**src/rtl/periph_map_pkg.sv**
```systemverilog
// Shared address-map constants and FSM encoding for the femtoriscv peripheral decoder.
package periph_map_pkg;

  localparam int CS_W = 7;

  localparam int CS_RAM     = 0;
  localparam int CS_BIN2BCD = 1;
  localparam int CS_DIV     = 2;
  localparam int CS_MULT    = 3;
  localparam int CS_GPIO    = 4;
  localparam int CS_UART    = 5;
  localparam int CS_DPRAM   = 6;

  // IO target codes carried in mem_addr[18:16]; 6 and 7 are unmapped
  localparam logic [2:0] SEL_DPRAM   = 3'd0;
  localparam logic [2:0] SEL_UART    = 3'd1;
  localparam logic [2:0] SEL_GPIO    = 3'd2;
  localparam logic [2:0] SEL_MULT    = 3'd3;
  localparam logic [2:0] SEL_DIV     = 3'd4;
  localparam logic [2:0] SEL_BIN2BCD = 3'd5;

  typedef enum logic [1:0] {
    IDLE   = 2'd0,
    WAIT_R = 2'd1,
    WAIT_W = 2'd2
  } state_t;

endpackage

```
**src/rtl/addr_region_decode.sv**
```systemverilog
// Combinational address decode: CPU byte address to 7-bit one-hot target select.
module addr_region_decode
  import periph_map_pkg::*;
(
  input  logic [31:0]     mem_addr,
  output logic [CS_W-1:0] onehot
);

  // Only bit 22 and the IO code field take part in the decode
  logic unused_addr_bits;
  assign unused_addr_bits = ^{mem_addr[31:23], mem_addr[21:19], mem_addr[15:0]};

  always_comb begin
    onehot = '0;
    if (!mem_addr[22]) begin
      onehot[CS_RAM] = 1'b1;
    end else begin
      case (mem_addr[18:16])
        SEL_DPRAM:   onehot[CS_DPRAM]   = 1'b1;
        SEL_UART:    onehot[CS_UART]    = 1'b1;
        SEL_GPIO:    onehot[CS_GPIO]    = 1'b1;
        SEL_MULT:    onehot[CS_MULT]    = 1'b1;
        SEL_DIV:     onehot[CS_DIV]     = 1'b1;
        SEL_BIN2BCD: onehot[CS_BIN2BCD] = 1'b1;
        default:     onehot = '0;
      endcase
    end
  end

endmodule

```
**src/rtl/peripheral_decoder.sv**
```systemverilog
// Bus decoder ahead of the read-data mux: strobes, registered select, stall and error tracking.
// Define PERIPH_DEC_TIMEOUT_EN to build the wait counter that force-completes stuck accesses.
module peripheral_decoder
  import periph_map_pkg::*;
#(
  parameter int TIMEOUT = 16,
  parameter int CNT_W   = 8
) (
  input  logic            clk,
  input  logic            rst,
  input  logic [31:0]     mem_addr,
  input  logic            mem_rstrb,
  input  logic [3:0]      mem_wmask,
  input  logic [5:0]      io_ready,
  output logic [CS_W-1:0] rd,
  output logic [CS_W-1:0] wr,
  output logic [CS_W-1:0] cs,
  output logic            mem_rbusy,
  output logic            mem_wbusy,
  output logic            bus_err,
  output logic [31:0]     err_addr
);

  if (TIMEOUT < 2 || TIMEOUT > 255 || (1 << CNT_W) <= TIMEOUT) begin : g_bad_params
    $error("peripheral_decoder: TIMEOUT must be 2..255 and fit in CNT_W bits");
  end

  state_t          state_reg, state_next;
  logic [CS_W-1:0] decoded;
  logic            idle, wr_acc, rd_acc, acc;
  logic            sel_ready, timeout_hit;
  logic            err_event;
  logic [31:0]     err_src;

  addr_region_decode u_decode (
    .mem_addr (mem_addr),
    .onehot   (decoded)
  );

  assign idle   = (state_reg == IDLE);
  // Reset gates the strobes so nothing leaks out while rst is held
  assign wr_acc = idle & ~rst & (|mem_wmask);
  assign rd_acc = idle & ~rst & mem_rstrb & ~(|mem_wmask);
  assign acc    = wr_acc | rd_acc;

  assign rd = rd_acc ? decoded : '0;
  assign wr = wr_acc ? decoded : '0;

`ifdef PERIPH_DEC_TIMEOUT_EN
  localparam logic [CNT_W-1:0] CNT_LAST = CNT_W'(TIMEOUT - 1);

  logic [CNT_W-1:0] cnt_reg;
  logic [31:0]      addr_reg;

  assign sel_ready   = cs[CS_RAM] | (|(cs[CS_W-1:1] & io_ready));
  assign timeout_hit = (cnt_reg == CNT_LAST);
  // The access address is gone by the time a timeout fires, so it is kept from cycle T
  assign err_event   = ~idle & ~sel_ready & timeout_hit;
  assign err_src     = addr_reg;

  always_ff @(posedge clk or posedge rst) begin
    if (rst) begin
      cnt_reg  <= '0;
      addr_reg <= '0;
    end else begin
      cnt_reg <= idle ? '0 : cnt_reg + CNT_W'(1);
      if (acc) addr_reg <= mem_addr;
    end
  end
`else
  // Without a counter an unmapped access must not hang, so it completes at once
  assign sel_ready   = cs[CS_RAM] | (|(cs[CS_W-1:1] & io_ready)) | (cs == '0);
  assign timeout_hit = 1'b0;
  assign err_event   = acc & (decoded == '0);
  assign err_src     = mem_addr;
`endif

  assign mem_rbusy = (state_reg == WAIT_R) & ~sel_ready & ~timeout_hit;
  assign mem_wbusy = (state_reg == WAIT_W) & ~sel_ready & ~timeout_hit;

  always_comb begin
    state_next = state_reg;
    case (state_reg)
      IDLE: begin
        if (wr_acc)      state_next = WAIT_W;
        else if (rd_acc) state_next = WAIT_R;
      end
      WAIT_R, WAIT_W: begin
        if (sel_ready || timeout_hit) state_next = IDLE;
      end
      default: state_next = IDLE;
    endcase
  end

  always_ff @(posedge clk or posedge rst) begin
    if (rst) begin
      state_reg <= IDLE;
      cs        <= '0;
      bus_err   <= 1'b0;
      err_addr  <= '0;
    end else begin
      state_reg <= state_next;
      // cs holds between accesses so the mux output stays stable for the CPU
      if (acc)
        cs <= decoded;
      else if (~idle & ~sel_ready & timeout_hit)
        cs <= '0;
      if (err_event) begin
        bus_err <= 1'b1;
        if (!bus_err) err_addr <= err_src;
      end
    end
  end

endmodule

```
**config.mk**
```make
export PLATFORM = asap7
export DESIGN_NAME = peripheral_decoder
export DESIGN_NICKNAME = d
export VERILOG_FILES = /design/src/rtl/periph_map_pkg.sv /design/src/rtl/addr_region_decode.sv /design/src/rtl/peripheral_decoder.sv
export SDC_FILE = /design/constraint.sdc
export NUM_CORES = 1
export LEC_CHECK = 0
export BUFFER_PORTS_ARGS = -buffer_cell BUFx3_ASAP7_75t_R
export CORE_MARGIN = 2
export CORE_UTILIZATION = 45
export CORNER = TC
export CTS_CLUSTER_SIZE = 28
export DETAILED_ROUTE_END_ITERATION = 12
export PLACE_DENSITY = 0.74
export SYNTH_ARGS = -nofsm -noshare
export SYNTH_HDL_FRONTEND = slang
export SYNTH_SLANG_ARGS = --single-unit
```
**constraint.sdc**
```tcl
# times in ps, capacitances in fF
create_clock -name clk -period 650 [get_ports clk]
set_input_delay 97.5 -clock clk [delete_from_list [all_inputs] [get_ports clk]]
set_output_delay 97.5 -clock clk [all_outputs]
set_load 1 [all_outputs]
```
==> run metrics, run 1 <==
CP Data Arrival Time 307 ps; fmax 2474 MHz; #FFs+latches synth 42; H-tree depth 2; Die H 12.24 um; Final Slew Violations 0; largest net degree at the start of global routing 45; TritonCTS clock tree done; Worst path top cell family by delay simple AND/OR/NAND/NOR gates; R2R setup slack 369 ps; Routed WL 772 um; critical path type flip-flop to output port; CORE AREA 63.85 um2; Worst Setup End Kind output port; # Post-CTS Setup Buffers 0; full die area 149.9 um2; # IOs 101; port bufs 100; dominant cell type by area after synthesis DFFASRHQNx1; top cell type's share of synthesized area 0.5205; Worst Skew 4.880 ps; Inst Count DP 407; # hold bufs at CTS 0; Hold Vio Cnt, Final 0; internal power 0.0002070 W; first-pass GRT wire length 1187 um; DRT antenna net count 0; top post-synthesis cells by area DFFASRHQNx1 52%, OA21x2 10%, OR2x2 8.9%, INVx1 6.4%, AND3x1 3.4%; Final Util 0.6657; CP Data Required Time 553 ps; Worst slew margin 0.6032; CP bufs+invs 1; max-cap violation count 0; gpl congestion 0.5492; status finished, final reports clean; total power 0.0002905 W; # clock sinks 42; critical-path cell list AND3x1 > AND3x1 > AND2x2 > BUFx3; total iterations of the first detailed-routing run 4; startpoint types flip-flop; most frequent CP cell AND3x1; total CTS buffers 5; die width 12.24 um; post-placement cell area 41.92 um2; Initial Utilization 0.4791; worst-margin pin slew 127.0 ps; Distinct cells, synth 24; max reg flops 32; global route hottest layer M2; clock network fraction of design power 0.121; CP peak stage delay 91 ps; clock buffer depth 2; crit share post-route 0.6220; Hold Crit Class primary input to flip-flop; M2 GRT Util 0.1366; Max stage delay cell, worst path DFFASRHQNx1; RSZ-0062 raised after global routing no; Clock Root Buffer BUFx2; Max Fanout on Critical Path 9; residual DRC count 0; CTS clock-pin slew for the worst setup and hold paths 37 ps; Total GRT Usage 0.06204; Net Switching 0.00008354 W; post-layout instance area 42.50 um2; sequential fraction of the synthesis area 0.5205; vias per cell 5.711; via count 2370; ANT cells 0; Combinational Power Share 0.480; num rows 29; M4 Use GR 0.04355; Final min period 404.3 ps; post-CTS resize count 0; post-synthesis cell area 30.59 um2; worst skew pair latency 53 ps; Avg Cell Area, Syn 0.1410 um2; layout cell share with drive strength beyond 1 0.5126; vias in the first global route 2238; sequential power share 0.399; Post-Syn Instances 217; Avg WL per Cell 1.860 um; M3 GRT Util 0.1055; sw frac 0.2875; global route total overflow 0; Worst VDD drop 0.001323 V; # setup viols final 0; Iteration-0 DRC Markers 80; PD cells 6836 nW/um2; setup_tns 0 ps; Yosys warning count 1; HPWL after detailed placement 634.7 um; Lkg Pwr 32.00 nW; post-route non-filler standard cell count 415; Layout fillers 374; nets 401; area delta synth->final 38.94%
## worst paths after layout
check	from	to	cells after the start
setup / recovery	state_reg[1]	rd[1]	4
hold / removal	mem_addr[4]	err_addr[4]	2
setup reg to reg	bus_err	err_addr[3]	4
hold reg to reg	err_addr[17]	err_addr[17]	2
max in group asynchronous	rst	err_addr[29]	3
min in group asynchronous	rst	err_addr[11]	3
## worst reg2reg max path, stage by stage (launching register included)
cell and delay [ps]:
DFFASRHQNx1 66, AND4x2 45, AND5x2 88, OR2x2 46, OA21x2 21
## placed cells by master, fill, tap and decap left out
master,count
BUFx3,101
INVx1,44
DFFASRHQNx1,42
TIEHIx1,42
OR2x2,31
OA21x2,30
AND3x1,12
NOR2x1,11
AO21x1,8
BUFx2,7
AND2x2,6
AND4x1,5
NAND2x1,3
AND4x2,2
OR5x1,2
OAI21x1,2
INVx2,1
NAND2x2,1
AND5x2,1
AO22x1,1
AO222x2,1
XNOR2x2,1
OR4x1,1
NAND3x1,1
INVx3,1
## layout make-up
class                      count  area, um2  share of cell area
clock inverter                 1    0.07290            0.001715
tie                           42      1.837             0.04322
inverter                      45      1.983             0.04666
sequential                    42      15.92              0.3746
clock buffer                   7     0.5103             0.01201
timing repair buffer         101      8.835              0.2079
multi-input combinational    119      11.65              0.2741
tap                           58      1.691             0.03979
## per-stage QoR
step / worst slack (ps) / hold WS (ps)
6_report: 245.7 / 57.11
5_1_grt: 233.3 / 50.99
2_1_floorplan: 180.4 / 70.55
4_1_cts: 245.2 / 55.37
3_5_place_dp: 261.1 / 72.84
3_3_place_gp: 263.9 / 72.97
## Yosys cell counts
library cell	count
INVx1	45
DFFASRHQNx1	42
OR2x2	31
OA21x2	30
AND3x1	12
NOR2x1	11
AO21x1	8
AND2x2	6
AND4x1	5
BUFx3	4
BUFx2	3
BUFx6f	3
NAND2x1	3
AND4x2	2
OAI21x1	2
OR5x1	2
AND5x2	1
AO222x2	1
AO22x1	1
NAND2x2	1
NAND3x1	1
OR4x1	1
TIEHIx1	1
XNOR2x2	1
## layer usage
| layer | wire length (um) | up-vias |
|---|---|---|
| M1 | - | 914 |
| M2 | 294 | 1215 |
| M3 | 313 | 195 |
| M4 | 122 | 46 |
| M5 | 41 | 0 |
| M6 | 0 | 0 |
| M7 | 0 | - |
## kinds of logic after synthesis
logic type | count (synthesis) | synth area share
flip-flops | 42 | 0.5205
XOR/XNOR | 1 | 0.005243
buffers and inverters | 55 | 0.09724
AND/OR/NAND/NOR | 76 | 0.2350
other | 1 | 0.001430
AO/OA/AOI/OAI | 42 | 0.1406
## power by group through the flow
stage	logic (W)	clock network (W)	registers (W)
after global routing	0.000148	0.0000381	0.000117
after global placement	0.000140	0	0.000119
after detailed placement	0.000141	0	0.000119
after CTS	0.000141	0.0000358	0.000116
after floorplan	0.0000868	0	0.000118
final	0.000139	0.0000351	0.000116
Note: power is estimated with default switching activity, not from simulation.
==> inputs of run 2 (changes only) <==
--- a/config.mk
+++ b/config.mk
@@ -5,13 +5,14 @@
 export SDC_FILE = /design/constraint.sdc
 export NUM_CORES = 1
 export LEC_CHECK = 0
+export ABC_AREA = 1
 export BUFFER_PORTS_ARGS = -buffer_cell BUFx3_ASAP7_75t_R
 export CORE_MARGIN = 2
 export CORE_UTILIZATION = 45
 export CORNER = TC
 export CTS_CLUSTER_SIZE = 28
 export DETAILED_ROUTE_END_ITERATION = 12
-export PLACE_DENSITY = 0.74
+export PLACE_DENSITY = 0.71
 export SYNTH_ARGS = -nofsm -noshare
 export SYNTH_HDL_FRONTEND = slang
 export SYNTH_SLANG_ARGS = --single-unit
==> constraint.sdc (replaced) <==
# times in ps, capacitances in fF
create_clock -name clk -period 390 [get_ports clk]
set_input_delay 58.5 -clock clk [delete_from_list [all_inputs] [get_ports clk]]
set_output_delay 58.5 -clock clk [all_outputs]
set_load 1 [all_outputs]
==> run 2 against run 1 <==
Compared with the run above: clock power up 120%; synthesized cell count up 22%; die area increased by 14%; count of clock-buffer cells in the layout grew 1; power down 27%; sequential share of layout area decreased by 5.2 points; first-iteration DRC count shrank 44%; global-route usage hardly changed; largest cell class is now multi-input gates; highest routed layer unchanged.
==> run metrics, run 2 <==
Clock Root Buffer BUFx2; commonest cells in the netlist 47 x INVx1, 42 x DFFASRHQNx1, 41 x NAND2x1; Total GRT Usage 0.06237 (+0.0003372); num rows 33 (+14%); vias in the first global route 2659 (+19%); top cell type's share of synthesized area 0.4281 (-0.09243); # IOs 101 (unchanged); full die area 171.4 um2 (+14%); Layout fillers 502 (+34%); Hold Crit Class primary input to flip-flop; vias per cell 5.674 (-0.64%); Combinational Power Share 0.256 (-0.224); top post-synthesis cells by area DFFASRHQNx1 43%, NAND3x1 13%, OAI21x1 10%, NAND2x1 9.6%, NOR2x1 6.4%; crit share post-route 0.8774; simple-gate area share of the yosys netlist 0.3348 (+0.09978); #FFs+latches synth 42 (unchanged); startpoint types flip-flop; status finished, final reports clean; M3 Wirelength 389 um (+24%); routed wl M4 99 um (-19%); Lkg Pwr 40.28 nW (+26%); critical path type flip-flop to output port; worst-margin pin slew 151.2 ps (+24.23 ps); Worst slew margin 0.5275 (-0.07572); total iterations of the first detailed-routing run 2 (-2); Worst VDD drop 0.001521 V (+15%); TritonCTS clock tree done; DRT antenna net count 0 (unchanged); # setup viols final 0 (unchanged); residual DRC count 0 (unchanged); sequential power share 0.384 (-0.015); clock buffer depth 2 (unchanged); internal power 0.0001357 W (-34%); Net Switching 0.00007490 W (-10%); Compound-Gate Fraction of Synth Area 0.1317 (-0.008897); Distinct cells, synth 21 (-13%); Die H 13.09 um (+6.9%); Sequential cell area 15.92 um2 (unchanged); largest net degree at the start of global routing 43 (-4.4%); first-pass GRT wire length 1356 um (+14%); layout cell share with drive strength beyond 1 0.3094 (-0.2032); Post-Syn Instances 264 (+22%); critical-path cell list NAND2x1 > NOR2x1 > NAND2x1 > NOR2x1 > BUFx3; R2R setup slack 105 ps (-263 ps); via count 2667 (+13%); Multi-input gate area 17.35 um2 (+49%); Max stage delay cell, worst path DFFASRHQNx1; most common cell after layout, fill and taps aside BUFx3; CTS clock-pin slew for the worst setup and hold paths 39 ps (+2 ps); # clock sinks 42 (unchanged); post-placement cell area 48.60 um2 (+16%); M2 WL 305 um (+3.7%); CP Data Required Time 332 ps (-221 ps); HPWL after detailed placement 699.4 um (+10%); die width 13.09 um (+6.9%); setup_tns 0 ps (unchanged); ANT cells 0 (unchanged); PD cells 4263 nW/um2 (-38%); H-tree depth 2 (unchanged); count leader, synth INVx1; RSZ-0062 raised after global routing no; Hold Vio Cnt, Final 0 (unchanged); CP Data Arrival Time 284 ps (-23 ps); ys async rst share 1.000 (unchanged); main combinational cell family by area after synthesis simple AND/OR/NAND/NOR gates; dominant cell type by area after synthesis DFFASRHQNx1; post-synthesis cell area 37.19 um2 (+22%); CORE AREA 80.35 um2 (+26%); Final Slew Violations 0 (unchanged); sw frac 0.3556 (+0.06803); Avg Cell Area, Syn 0.1409 um2 (about the same); most used flip-flop cell after synthesis DFFASRHQNx1; post-synthesis adder-cell area fraction 0 (unchanged); Initial Utilization 0.4629 (-0.01621); total CTS buffers 5 (unchanged); # Post-CTS Setup Buffers 0 (unchanged); sequential fraction of the synthesis area 0.4281 (-0.09243); Yosys warning count 1 (unchanged); clock network fraction of design power 0.361 (+0.240); Final min period 342.2 ps; max reg flops 32 (unchanged); Worst Skew 4.842 ps (-0.03789 ps); max-cap violation count 0 (unchanged); Avg WL per Cell 1.836 um (-1.3%); area delta synth->final 32.85%; nets 448 (+12%); global route total overflow 0 (unchanged); CP peak stage delay 82 ps (-10 ps); Max Fanout on Critical Path 8 (-1); fmax 2922 MHz; Iteration-0 DRC Markers 45 (-44%); uppermost layer routed M5; Routed WL 863 um (+12%); # hold bufs at CTS 0 (unchanged); post-CTS resize count 0 (unchanged); gpl congestion 0.5566 (+1.3%); port bufs 100 (unchanged); commonest cells after routing, fill and taps aside 105 x BUFx3, 45 x INVx1, 42 x DFFASRHQNx1, 42 x TIEHIx1, 41 x NAND2x1; worst skew pair latency 54 ps (about the same); Worst Setup End Kind output port; XOR/XNOR Fraction of Synth Area 0 (-0.005243); post-layout instance area 49.41 um2 (+16%)
[run 2: changes by cell type after synthesis, moves of 3 or more]
cell | previous run | this run
OR3x1 | 0 | 7
BUFx12f | 0 | 3
NAND2x1 | 3 | 41
OAI21x1 | 2 | 32
AND3x1 | 12 | 0
BUFx6f | 3 | 0
OR2x2 | 31 | 1
OA21x2 | 30 | 0
AND4x1 | 5 | 1
NOR2x1 | 11 | 27
NAND3x1 | 1 | 31
BUFx2 | 3 | 9
[run 2: final cells by class]
cell class,instances,share of cell area
Clock buffer,8,0.01652
Inverter,47,0.04220
Multi-Input combinational cell,158,0.3511
Sequential cell,42,0.3222
Tap cell,66,0.03895
Tie cell,42,0.03718
Timing Repair Buffer,107,0.1918
[run 2: routing by layer]
layer	GRT usage	vias to the layer above
M7	0	-
M6	0	0
M5	0.02634	0
M4	0.03135	60
M3	0.1202	145
M2	0.1290	1414
M1	-	1048
[run 2: path summary, 6_finish.rpt]
| path | from | end | depth (start not counted) |
|---|---|---|---|
| worst max-delay path | state_reg[0] | wr[5] | 5 |
| worst min-delay path | mem_addr[10] | err_addr[10] | 3 |
| worst max register to register | state_reg[0] | err_addr[24] | 7 |
| worst min register to register | err_addr[18] | err_addr[18] | 1 |
| max in group asynchronous | rst | err_addr[27] | 3 |
| min in group asynchronous | rst | err_addr[22] | 3 |
[run 2: power by group through the flow]
stage / registers (W) / clock network (W) / logic [W]
3_3_place_gp: 0.0000837 / 0 / 0.0000540
4_1_cts: 0.0000808 / 0.0000769 / 0.0000542
2_1_floorplan: 0.0000835 / 0 / 0.0000339
6_report: 0.0000808 / 0.0000760 / 0.0000538
5_1_grt: 0.0000810 / 0.0000814 / 0.0000572
3_5_place_dp: 0.0000837 / 0 / 0.0000541
[run 2: cell families (layout without fill, tap and decap cells)]
kind of cell	after synthesis	after routing
simple gates	115	115
other cells	1	42
buf+inv	63	162
compound gates	43	43
flops	42	42
[run 2: critical path: cells and delay by family (launching register included)]
family	cells	cell delay, ps
buffers and inverters	1	24
and+or+nand+nor	4	121
DFF	1	82
[run 2: metrics by stage]
step / power [W] / std cells / hold WS (ps) / utilization / worst slack, ps
finish: 0.0002107 / 470 / 18.88 / 0.6150 / 47.81
global route: 0.0002196 / 470 / 14.19 / 0.6150 / 29.65
CTS: 0.0002119 / 470 / 16.50 / 0.6150 / 45.49
detailed placement: 0.0001378 / 462 / 56.04 / 0.6048 / 108.4
global placement: 0.0001377 / 462 / 55.32 / 0.6048 / 112.2
floorplan: 0.0001174 / 305 / 53.79 / - / 26.52
==> inputs of run 3 (changes only) <==
--- a/config.mk
+++ b/config.mk
@@ -7,12 +7,14 @@
 export LEC_CHECK = 0
 export ABC_AREA = 1
 export BUFFER_PORTS_ARGS = -buffer_cell BUFx3_ASAP7_75t_R
+export CELL_PAD_IN_SITES_DETAIL_PLACEMENT = 0
+export CELL_PAD_IN_SITES_GLOBAL_PLACEMENT = 1
 export CORE_MARGIN = 2
-export CORE_UTILIZATION = 45
+export CORE_UTILIZATION = 40
 export CORNER = TC
 export CTS_CLUSTER_SIZE = 28
 export DETAILED_ROUTE_END_ITERATION = 12
-export PLACE_DENSITY = 0.71
+export PLACE_DENSITY = 0.8
 export SYNTH_ARGS = -nofsm -noshare
 export SYNTH_HDL_FRONTEND = slang
 export SYNTH_SLANG_ARGS = --single-unit
==> run 3 against run 2 <==
Compared with the run above: count of clock-buffer cells in the layout decreased by 1; global-route usage decreased by 0.57 points; sequential share of layout area increased by 0.095 points; combinational power about the same; fmax decreased by 0.55%; largest cell class unchanged.
==> run metrics, run 3 (synthesis gave the netlist of run 2 again) <==
final worst slack 45.93 ps (-1.877 ps); Worst VDD drop 0.001484 V (-2.4%); Reg2Reg Launch Point state_reg[0]; vias in the first global route 2638 (-0.79%); worst skew pair latency 54 ps (about the same); num rows 35 (+6.1%); CORE AREA 90.32 um2 (+12%); commonest cells after routing, fill and taps aside 104 x BUFx3, 45 x INVx1, 42 x DFFASRHQNx1, 42 x TIEHIx1, 41 x NAND2x1; residual DRC count 0 (unchanged); Max stage delay cell, worst path DFFASRHQNx1; R2R cell count 7 (unchanged); startpoint types flip-flop; HP Start mem_addr[7]; clock buffer depth 2 (unchanged); CP Data Arrival Time 286 ps (+2 ps); Sequential cell area 15.92 um2 (unchanged); H-tree depth 2 (unchanged); Lkg Pwr 39.88 nW (-1.0%); Routed WL 855 um (-0.93%); Final Slew Violations 0 (unchanged); post-CTS resize count 0 (unchanged); Placement Setup Slack 98.61 ps (-9.768 ps); Avg WL per Cell 1.808 um (-1.6%); final hold slack 19.01 ps (+0.1302 ps); global route total overflow 0 (unchanged); Final min period 344.1 ps (+1.877 ps); first-pass GRT wire length 1341 um (-1.1%); sequential power share 0.413 (+0.029); Clock Root Buffer BUFx2; internal power 0.0001201 W (-12%); port bufs 100 (unchanged); # clock sinks 42 (unchanged); ANT cells 0 (unchanged); Multi-input gate area 17.35 um2 (unchanged); max-cap violation count 0 (unchanged); worst hold endpoint err_addr[7]; nets 447 (-0.22%); CP bufs+invs 1 (unchanged); Combinational Power Share 0.277 (+0.021); fmax 2906 MHz (-0.55%); DRT antenna net count 0 (unchanged); crit share post-route 0.8822 (+0.004813); RR Endpoint err_addr[20]; clock network fraction of design power 0.310 (-0.051); Hold Crit Class primary input to flip-flop; R2R setup slack 94 ps (-11 ps); Net Switching 0.00007510 W (+0.27%); via count 2724 (+2.1%); vias per cell 5.759 (+1.5%); critical-path cell list NAND2x1 > NOR2x1 > NAND2x1 > NOR2x1 > BUFx3; Die H 13.64 um (+4.2%); CP Data Required Time 332 ps (about the same); most common cell after layout, fill and taps aside BUFx3; CTS clock-pin slew for the worst setup and hold paths 39 ps (about the same); die width 13.64 um (+4.2%); PD cells 3962 nW/um2 (-7.1%); status finished, final reports clean; # Post-CTS Setup Buffers 0 (unchanged); Worst Skew 5.219 ps (+0.3770 ps); worst-margin pin slew 140.7 ps (-10.49 ps); area delta synth->final 32.46%; total CTS buffers 5 (unchanged); full die area 186.1 um2 (+8.6%); layout cell share with drive strength beyond 1 0.3077 (-0.001714); Total GRT Usage 0.05666 (-0.005719); Worst path top cell family by delay simple AND/OR/NAND/NOR gates; total iterations of the first detailed-routing run 3 (+1); # IOs 101 (unchanged); CP peak stage delay 83 ps (about the same); Hold Vio Cnt, Final 0 (unchanged); Worst slew margin 0.5603 (+0.03278); HPWL after detailed placement 686.9 um (-1.8%); critical path type flip-flop to output port; sw frac 0.3847 (+0.02919); max reg flops 32 (unchanged); Hold Path Cell Cnt 3 (unchanged); TritonCTS clock tree done; setup_tns 0 ps (unchanged); Worst Setup End Kind output port; # setup viols final 0 (unchanged); # hold bufs at CTS 0 (unchanged); Layout fillers 539 (+7.4%); Max Fanout on Critical Path 8 (unchanged); gpl congestion 0.5292 (-4.9%); RSZ-0062 raised after global routing no; largest net degree at the start of global routing 43 (unchanged); Iteration-0 DRC Markers 73 (+62%); Initial Utilization 0.4118 (-0.05111)
run 3: cell types whose count changed in the layout (fill, tap and decap cells not counted):
cell	change
BUFx8	-1
BUFx2	+1
BUFx3	-1
INVx3	+1
BUFx6f	-1
run 3: area by class of cell:
class	instances	area share
clock buffers	7	0.01036
clock inverters	1	0.001480
inverters	47	0.04232
multi-input cells	158	0.3522
flip-flops and latches	42	0.3232
well taps	70	0.04143
tie cells	42	0.03729
repair buffers	106	0.1918
run 3: how the worst max path moves through the flow:
stage	from	endpoint	slack, ps	cells after the start
floorplan	rst	rd[0]	27	5
global placement	mem_wmask[2]	err_addr[22]	104	8
detailed placement	mem_wmask[2]	err_addr[22]	99	8
CTS	state_reg[0]	wr[1]	45	5
global route	state_reg[0]	wr[4]	33	5
finish	state_reg[0]	wr[6]	46	5
run 3: worst register-to-register path: cells and delay by family, from the launching register on:
| kind | cells | stage delay, ps |
|---|---|---|
| compound gates | 1 | 21 |
| buf+inv | 1 | 50 |
| flops | 1 | 81 |
| simple gates | 5 | 125 |
run 3: per-stage QoR:
| step | util | instances | total power [W] | cell area [um2] |
|---|---|---|---|---|
| after floorplan | - | 305 | 0.0001174 | 38.99 |
| after global placement | 0.5390 | 465 | 0.0001379 | 48.68 |
| after detailed placement | 0.5390 | 465 | 0.0001380 | 48.68 |
| after CTS | 0.5454 | 473 | 0.0001971 | 49.27 |
| after global routing | 0.5454 | 473 | 0.0002034 | 49.27 |
| final | 0.5454 | 473 | 0.0001952 | 49.27 |
run 3: power groups by stage:
stage | Sequential [W] | Combinational, W | Clock (W)
2_1_floorplan | 0.0000835 | 0.0000339 | 0
3_3_place_gp | 0.0000836 | 0.0000542 | 0
3_5_place_dp | 0.0000836 | 0.0000544 | 0
4_1_cts | 0.0000806 | 0.0000546 | 0.0000619
5_1_grt | 0.0000808 | 0.0000574 | 0.0000652
6_report | 0.0000806 | 0.0000541 | 0.0000605
run 3: layer usage:
| metal | track usage | wire [um] |
|---|---|---|
| M6 | 0 | 0 |
| M7 | 0 | 0 |
| M2 | 0.1184 | 311 |
| M5 | 0.02284 | 62 |
| M4 | 0.03247 | 106 |
| M3 | 0.1054 | 374 |
